--- config.mk ---
export PLATFORM = asap7
export DESIGN_NAME = bg_trim_filter
export DESIGN_NICKNAME = d
export VERILOG_FILES = /design/src/rtl/bg_trim_filter.sv
export SDC_FILE = /design/constraint.sdc
export NUM_CORES = 1
export LEC_CHECK = 0
export BUFFER_PORTS_ARGS = -buffer_cell BUFx2_ASAP7_75t_R
export CORE_MARGIN = 2
export CORE_UTILIZATION = 55
export CORNER = BC
export DETAILED_ROUTE_END_ITERATION = 6
export PLACE_DENSITY = 0.82
export SLEW_MARGIN = 20
export SYNTH_ARGS = -nofsm -noshare
export SYNTH_HDL_FRONTEND = slang
export SYNTH_SLANG_ARGS = --single-unit
--- constraint.sdc ---
# times in ps, capacitances in fF
create_clock -name clk -period 525 [get_ports clk]
set_input_delay 78.75 -clock clk [delete_from_list [all_inputs] [get_ports clk]]
set_output_delay 78.75 -clock clk [all_outputs]
set_load 2 [all_outputs]
--- src/rtl/bg_trim_filter.sv ---
// Bandgap trim-code filter: captures one SAR trim code per valid_in rising edge, averages
// 2^LOG2_AVG codes per window, tracks settling between windows and flags a stalled trim loop.
module bg_trim_filter #(
  parameter int unsigned LOG2_AVG = 2,
  parameter int unsigned LOCK_TOL = 1,
  parameter int unsigned LOCK_CNT = 3,
  parameter int unsigned TIMEOUT  = 1023,
  parameter int unsigned CNT_W    = 10
) (
  input  logic        clk,
  input  logic        reset_n,
  input  logic        pwrup,
  input  logic        valid_in,
  input  logic [7:0]  idac_coarse,
  input  logic [7:0]  idac_fine,
  output logic [11:0] trim_code,
  output logic        trim_strobe,
  output logic        locked,
  output logic        stall,
  output logic [2:0]  win_count
);

  localparam int unsigned AccW = 12 + LOG2_AVG;
  localparam int unsigned NW   = LOG2_AVG + 1;

  localparam logic [NW-1:0]    WinLen     = NW'(1 << LOG2_AVG);
  localparam logic [AccW-1:0]  RoundHalf  = AccW'(1 << (LOG2_AVG - 1));
  localparam logic [2:0]       LockCntVal = 3'(LOCK_CNT);
  localparam logic [11:0]      LockTolVal = 12'(LOCK_TOL);
  localparam logic [CNT_W-1:0] TimeoutVal = CNT_W'(TIMEOUT);

  typedef enum logic [1:0] {StIdle, StAcc, StUpdate} state_e;

  state_e           r_state, w_state_d;
  logic             r_valid_d;
  logic [AccW-1:0]  r_acc, w_acc_d;
  logic [NW-1:0]    r_n, w_n_d;
  logic [CNT_W-1:0] r_wdog, w_wdog_d;
  logic             r_stall, w_stall_d;
  logic             r_locked, w_locked_d;
  logic [2:0]       r_run, w_run_d;
  logic [11:0]      r_prev, w_prev_d;
  logic             r_have_prev, w_have_prev_d;
  logic [11:0]      r_code, w_code_d;
  logic             r_strobe, w_strobe_d;
  logic [2:0]       r_win, w_win_d;

  logic [11:0]      w_code_in;
  logic             w_capture;
  logic [AccW-1:0]  w_acc_rnd;
  logic [11:0]      w_avg;
  logic [11:0]      w_diff;

  assign w_code_in = {idac_coarse, idac_fine[7:4]};
  // Only a rising edge of the valid level, seen while accumulating, takes a sample.
  assign w_capture = valid_in & ~r_valid_d & (r_state == StAcc);
  assign w_acc_rnd = r_acc + RoundHalf;
  assign w_avg     = w_acc_rnd[AccW-1:LOG2_AVG];
  assign w_diff    = (w_avg >= r_prev) ? (w_avg - r_prev) : (r_prev - w_avg);

  // Next-state and datapath update; pwrup low overrides every FSM action.
  always_comb begin
    w_state_d     = r_state;
    w_acc_d       = r_acc;
    w_n_d         = r_n;
    w_wdog_d      = r_wdog;
    w_stall_d     = r_stall;
    w_locked_d    = r_locked;
    w_run_d       = r_run;
    w_prev_d      = r_prev;
    w_have_prev_d = r_have_prev;
    w_code_d      = r_code;
    w_strobe_d    = 1'b0;
    w_win_d       = r_win;

    if (!pwrup) begin
      w_state_d     = StIdle;
      w_acc_d       = '0;
      w_n_d         = '0;
      w_wdog_d      = '0;
      w_stall_d     = 1'b0;
      w_locked_d    = 1'b0;
      w_run_d       = '0;
      w_prev_d      = '0;
      w_have_prev_d = 1'b0;
      w_code_d      = '0;
      w_win_d       = '0;
    end else begin
      unique case (r_state)
        StIdle: w_state_d = StAcc;
        StAcc: begin
          if (w_capture) begin
            w_acc_d   = r_acc + AccW'(w_code_in);
            w_n_d     = r_n + 1'b1;
            w_wdog_d  = '0;
            w_stall_d = 1'b0;
            if (w_n_d == WinLen) w_state_d = StUpdate;
          end else begin
            if (r_wdog < TimeoutVal) w_wdog_d = r_wdog + 1'b1;
            if (w_wdog_d == TimeoutVal) begin
              w_stall_d  = 1'b1;
              w_locked_d = 1'b0;
              w_run_d    = '0;
            end
          end
        end
        StUpdate: begin
          w_code_d   = w_avg;
          w_strobe_d = 1'b1;
          if (r_win != 3'd7) w_win_d = r_win + 1'b1;
          // The first window after power-up has nothing to compare against.
          if (!r_have_prev) begin
            w_run_d = '0;
          end else if (w_diff <= LockTolVal) begin
            if (r_run != LockCntVal) w_run_d = r_run + 1'b1;
          end else begin
            w_run_d = '0;
          end
          w_locked_d    = (w_run_d == LockCntVal);
          w_prev_d      = w_avg;
          w_have_prev_d = 1'b1;
          w_acc_d       = '0;
          w_n_d         = '0;
          w_state_d     = StAcc;
        end
        default: w_state_d = StIdle;
      endcase
    end
  end

  // State register; valid_d tracks valid_in unconditionally so edges outside StAcc are lost.
  always_ff @(posedge clk or negedge reset_n) begin
    if (!reset_n) begin
      r_state     <= StIdle;
      r_valid_d   <= 1'b0;
      r_acc       <= '0;
      r_n         <= '0;
      r_wdog      <= '0;
      r_stall     <= 1'b0;
      r_locked    <= 1'b0;
      r_run       <= '0;
      r_prev      <= '0;
      r_have_prev <= 1'b0;
      r_code      <= '0;
      r_strobe    <= 1'b0;
      r_win       <= '0;
    end else begin
      r_state     <= w_state_d;
      r_valid_d   <= valid_in;
      r_acc       <= w_acc_d;
      r_n         <= w_n_d;
      r_wdog      <= w_wdog_d;
      r_stall     <= w_stall_d;
      r_locked    <= w_locked_d;
      r_run       <= w_run_d;
      r_prev      <= w_prev_d;
      r_have_prev <= w_have_prev_d;
      r_code      <= w_code_d;
      r_strobe    <= w_strobe_d;
      r_win       <= w_win_d;
    end
  end

  assign trim_code   = r_code;
  assign trim_strobe = r_strobe;
  assign locked      = r_locked;
  assign stall       = r_stall;
  assign win_count   = r_win;

endmodule

### Word level (Yosys, flattened, before mapping)

Index checks and enable logic that the tools add are counted.

* bitwise operators: 3
* shifts and indexed selects: 0
* $add $sub $neg: 8
* div/mod/pow operators: 0
* $mul: 0
* $lt $le $gt $ge: 3
* reductions and logical operators: 7
* equality and inequality tests: 16
* multiplexer cells: 44

Operators with widths (count)
* two-way mux 10 bit: 7
* two-way mux 3 bit: 13
* two-way mux 12 bit: 3
* two-way mux 14 bit: 2
* case mux 14 bit (2 select lines): 1
* subtractor 12 bit: 2
* adder 14 x 12 -> 14 bit: 1
* adder 14 x 2 -> 14 bit, second input constant: 1
* greater-or-equal comparator 12 bit: 1
* <= comparator 12 x 1 -> 1 bit, second input constant: 1
* case mux 3 bit (2 select lines): 2
* two-way mux 1 bit: 11
* adder 10 x 1 -> 10 bit, second input constant: 1
* == test 10 bit, second input constant: 1
* less-than comparator 10 bit, second input constant: 1
* adder 3 x 1 -> 3 bit, second input constant: 3
* inequality test 3 x 2 -> 1 bit, second input constant: 3
* inequality test 3 bit, second input constant: 3
* AND reduction 2 bit: 4
* two-way mux 2 bit: 3
* inequality test 2 x 1 -> 1 bit, second input constant: 3
* inequality test 3 x 1 -> 1 bit, second input constant: 2
* case mux 2 bit (2 select lines): 1
* == test 3 x 2 -> 1 bit, second input constant: 1
* other kinds (9): 10

* output and inout bits: 18
* bits in registers: 52
* RAM bits: 0
* memory bits (read-only): 0
* word-level logic and storage cells: 93
* memories: 0
* bits in latches: 0

### Depth between registers and ports, before layout

* word-level depth: 11
* depth in mapped cells: 16

### Worst setup path before layout

OpenSTA, ideal clock, no wires.

* path kind: register to register
* from: register r_acc[1]
* to: register r_run[1]
* clock period less this slack: 398.7 ps
* path slack: 126.3 ps
* arrival: 383.8 ps
* cell stages (with the launch flop): 16
* setup time: 14.8 ps
* data required time: 510.2 ps
* path buffers: 1
* cells stage by stage: DFFASRHQNx1 > BUFx2 > NOR2x1 > OR2x2 > NAND2x1 > FAx1 > INVx1 > AOI211x1 > OR5x1 > OA211x2 > OR3x1 > AO21x1 > AND2x2 > OR4x1 > AOI221x1 > AO32x2

* word-level cells in the longest chain between the ends: 10
* elaborated cells between the ends (all ways): 12

RTL lines
* from (decl): RTL line 36 `logic [AccW-1:0] r_acc, w_acc_d;`
* from (signal assigned): RTL line 150 `r_acc <= w_acc_d;`
* adder 14 x 2 -> 14 bit (*): RTL line 57 `assign w_acc_rnd = r_acc + RoundHalf;`
* subtractor 12 bit / greater-or-equal comparator 12 bit (equally long branches): RTL line 59 `assign w_diff = (w_avg >= r_prev) ? (w_avg - r_prev) : (r_prev - w_avg);`
* two-way mux 12 bit (*): RTL line 59
* <= comparator 12 x 1 -> 1 bit (*): RTL line 114 `end else if (w_diff <= LockTolVal) begin`
* two-way mux 3 bit (*): RTL line 114
* two-way mux 3 bit (*): RTL line 112 `if (!r_have_prev) begin`
* two-way mux 3 bit (*): RTL line 89 `unique case (r_state)`
* two-way mux 3 bit (*): RTL line 76 `if (!pwrup) begin`
* case mux 3 bit (2 select lines) (*): RTL line 89
* two-way mux 3 bit (*): RTL line 76
* to (signal assigned): RTL line 155 `r_run <= w_run_d;`
* to (decl): RTL line 41 `logic [2:0] r_run, w_run_d;`

Every way passes the cells marked *; elsewhere a longest branch is shown, timed or not. The select of a mux whose other input is x is not followed.
A chain may end at the register's enable or synchronous reset.

### Final worst setup path

* from: register r_acc[2]
* to: register r_acc[13]

* word-level cells in the longest chain between the ends: 4

RTL lines
* adder 14 x 12 -> 14 bit: RTL line 93 `w_acc_d = r_acc + AccW'(w_code_in);`
* two-way mux 14 bit: RTL line 92 `if (w_capture) begin`
* case mux 14 bit (2 select lines): RTL line 89
* two-way mux 14 bit: RTL line 76

Every way passes these cells. The select of a mux whose other input is x is not followed.

==> results.py <==
metrics = {
    "outcome": {
        "status": "finished, final reports clean",
    },
    "placed_design": {
        "io_buffers": 33,
        "globalplace.congestion": 0.581,
        "place_hpwl_um": 1210,
    },
    "critical_path": {
        "cpMostUsedCell": "MAJx2",
        "crit_chain": "INVx1, AO221x1, OA211x2, MAJx2, OA21x2, MAJx2, FAx1, MAJx2, MAJx2, MAJx2, MAJx2, MAJx2, OR3x1, XOR2x2, AND2x2",
        "end_kind": "register",
        "cp_slowest_stage_delay_ps": 64,
        "cp.required_ps": 559,
        "cpMaxStageDelayCell": "DFFASRHQNx1",
        "cp-start-kind": "register",
        "cp_max_fo": 8,
        "crit_type": "register to register",
        "rrSetupSlack_ps": 89,
        "worstPathArrival_ps": 470,
    },
    "clock_network": {
        "clock_sinks": 52,
        "clk_pin_slew_ps": 25,
        "h-tree-depth": 2,
        "cts-resized-gates": 0,
        "cts_tree": "done",
        "clk_latency_ps": 47,
        "numCtsBuffers": 5,
        "cts-root-buf": "BUFx4",
        "postCtsSetupBuffers": 0,
        "hold_buffers": 0,
        "ctsLongestPathBuffers": 2,
    },
    "yosys": {
        "synthFlopType": "DFFASRHQNx1",
        "netlist_area_um2": 77.6,
        "yosysSeqAreaShare_pct": 25.4,
        "syn_area_per_cell_um2": 0.129,
        "synth_top_area_share_pct": 25.4,
        "netlist-cell-type-count": 46,
        "synthTopCellsByArea": "DFFASRHQNx1, XNOR2x2, AO21x1",
        "synthArstFlopShare_pct": 100,
        "synth_seq_cells": 52,
        "yosysMostFrequentCell": "INVx1",
        "synth_warnings": 1,
        "synth_top_cell_by_area": "DFFASRHQNx1",
        "synth_commonest_cells": "INVx1, DFFASRHQNx1, AO21x1, AND3x1, XNOR2x2",
        "syn_inst": 601,
    },
    "drt": {
        "via_per_inst": 7.76,
        "wl_m4_um": 138,
        "drt.antenna.violating_nets": 0,
        "drc": 0,
        "vias": 5802,
        "wl_um": 1540,
        "drt_iter0_markers": 189,
        "drt-pass1-iter-count": 4,
        "wl_m3_um": 832,
        "wl_m2_um": 535,
        "wl_per_cell_um": 2.06,
        "top_layer": "M5",
    },
    "timing": {
        "worst_pin_slew_ps": 187,
        "fmax_mhz": 2290,
        "relSlewSlack_pct": 41.6,
        "maxSlewViolCount": 0,
        "rsz0062_at_grt": "no",
        "finalSetupTns_ps": 0,
        "hold_viol_final": 0,
        "clock_skew_ps": 3.54,
        "whs_ps": 29.1,
        "finalCritPeriodShare_pct": 83.0,
        "finalSetupViolCount": 0,
        "min_period_ps": 436,
    },
    "final_layout": {
        "finalNetCount": 685,
        "area_growth_pct": 6.90,
        "drive_gt1_share_pct": 33.7,
        "diodes": 0,
    },
    "pwr": {
        "leakage_uw": 0.0493,
        "power.density_nw_per_um2": 4310,
        "ir_drop_mv": 1.85,
    },
    "floorplanning": {
        "dieHeight_um": 15.9,
        "initial_utilization_pct": 56.7,
        "die_x_um": 15.9,
        "coreArea_um2": 137,
        "ios": 38,
        "rows": 43,
        "die-area_um2": 252,
    },
    "worst_hold_path": {
        "hp-class": "input pin to register",
    },
    "global_routing": {
        "grt_pass1_wl_um": 2480,
        "track_usage_pct": 7.36,
        "grt_pass1_vias": 5334,
        "grt_start_max_net_pins": 53,
        "overflow": 0,
    },
    "job": {
        "cap_violations": 0,
    },
}
-- cell usage in the layout, fill, tap and decap left out, drive strengths merged, types with 21 or more instances in the layout --
cell | Yosys | layout
NAND2 | 32 | 32
AND3 | 40 | 40
AO21 | 43 | 43
OA21 | 21 | 21
TIEHI | 1 | 52
OR3 | 32 | 32
DFFASRHQN | 52 | 52
OR2 | 21 | 21
OA211 | 23 | 23
INV | 58 | 60
OAI21 | 27 | 27
AND2 | 31 | 31
BUF | 33 | 40
XNOR2 | 34 | 34
-- registers in the layout (all words and copies together), names as in the netlist --
signal / flops
r_wdog: 10
r_acc: 14
locked: 1
r_valid_d: 1
trim_strobe: 1
stall: 1
r_state: 2
r_run: 3
trim_code: 12
win_count: 3
r_n: 3
r_have_prev: 1
-- metal layers --
layer / vias up / track usage [%]
M4: 28 / 1.30
M6: 0 / 0
M7: - / 0
M1: 2217 / -
M2: 3238 / 15.9
M3: 319 / 16.5
M5: 0 / 1.55
-- worst max-delay path, delay by kind of cell (launching register included) --
| kind | cells | cell delay [ps] |
|---|---|---|
| AO/OA/AOI/OAI | 3 | 79 |
| XOR/XNOR | 1 | 27 |
| adder cells (fa/ha/maj) | 8 | 177 |
| buffers and inverters | 1 | 33 |
| flip-flops | 1 | 64 |
| AND/OR/NAND/NOR | 2 | 41 |
-- cell type report --
cell class | instances | area (um2)
fill | 718 | 53.8
multi-input combinational | 457 | 52.3
sequential | 52 | 19.7
timing repair buffer | 35 | 2.58
inverter | 58 | 2.54
tap | 86 | 2.51
tie | 52 | 2.27
clock buffer | 5 | 0.510
clock inverter | 3 | 0.510
-- power breakdown --
group          internal, uW  switching (uW)  total (uW)
clock network          28.0            57.6        85.6
logic                  89.4            82.6         172
registers              90.1            9.54        99.6
total                   208             150         357
-- cells by family after synthesis --
| family | share of synthesized area [%] |
|---|---|
| AO/OA/AOI/OAI | 27.9 |
| XOR/XNOR | 9.51 |
| adder cells (fa/ha/maj) | 3.08 |
| buffers and inverters | 7.13 |
| flip-flops | 25.4 |
| other | 0.0564 |
| AND/OR/NAND/NOR | 26.9 |
-- worst paths after layout --
path	cells after the start	to	from
worst max-delay path	15	r_acc[13]$_DFFE_PN0P_	r_acc[2]$_DFFE_PN0P_
worst min-delay path	1	r_valid_d$_DFF_PN0_	valid_in
worst max register to register	15	r_acc[13]$_DFFE_PN0P_	r_acc[2]$_DFFE_PN0P_
worst min register to register	1	r_state[1]$_DFFE_PN0P_	r_n[2]$_DFFE_PN0P_
max in group asynchronous	1	r_state[1]$_DFFE_PN0P_	reset_n
min in group asynchronous	1	trim_strobe$_DFF_PN0_	reset_n
-- stage by stage --
stage	cells	area, um2	util [%]	setup slack (ps)	power [uW]
5_1_grt	748	82.9	60.7	74.5	370
4_1_cts	748	82.9	60.7	90.1	357
3_5_place_dp	740	81.9	59.9	95.2	274
6_report	748	82.9	60.7	89.0	357
3_3_place_gp	740	81.9	59.9	99.8	271
2_1_floorplan	652	79.8	-	126	261
Power figures use the tool's default switching activity.
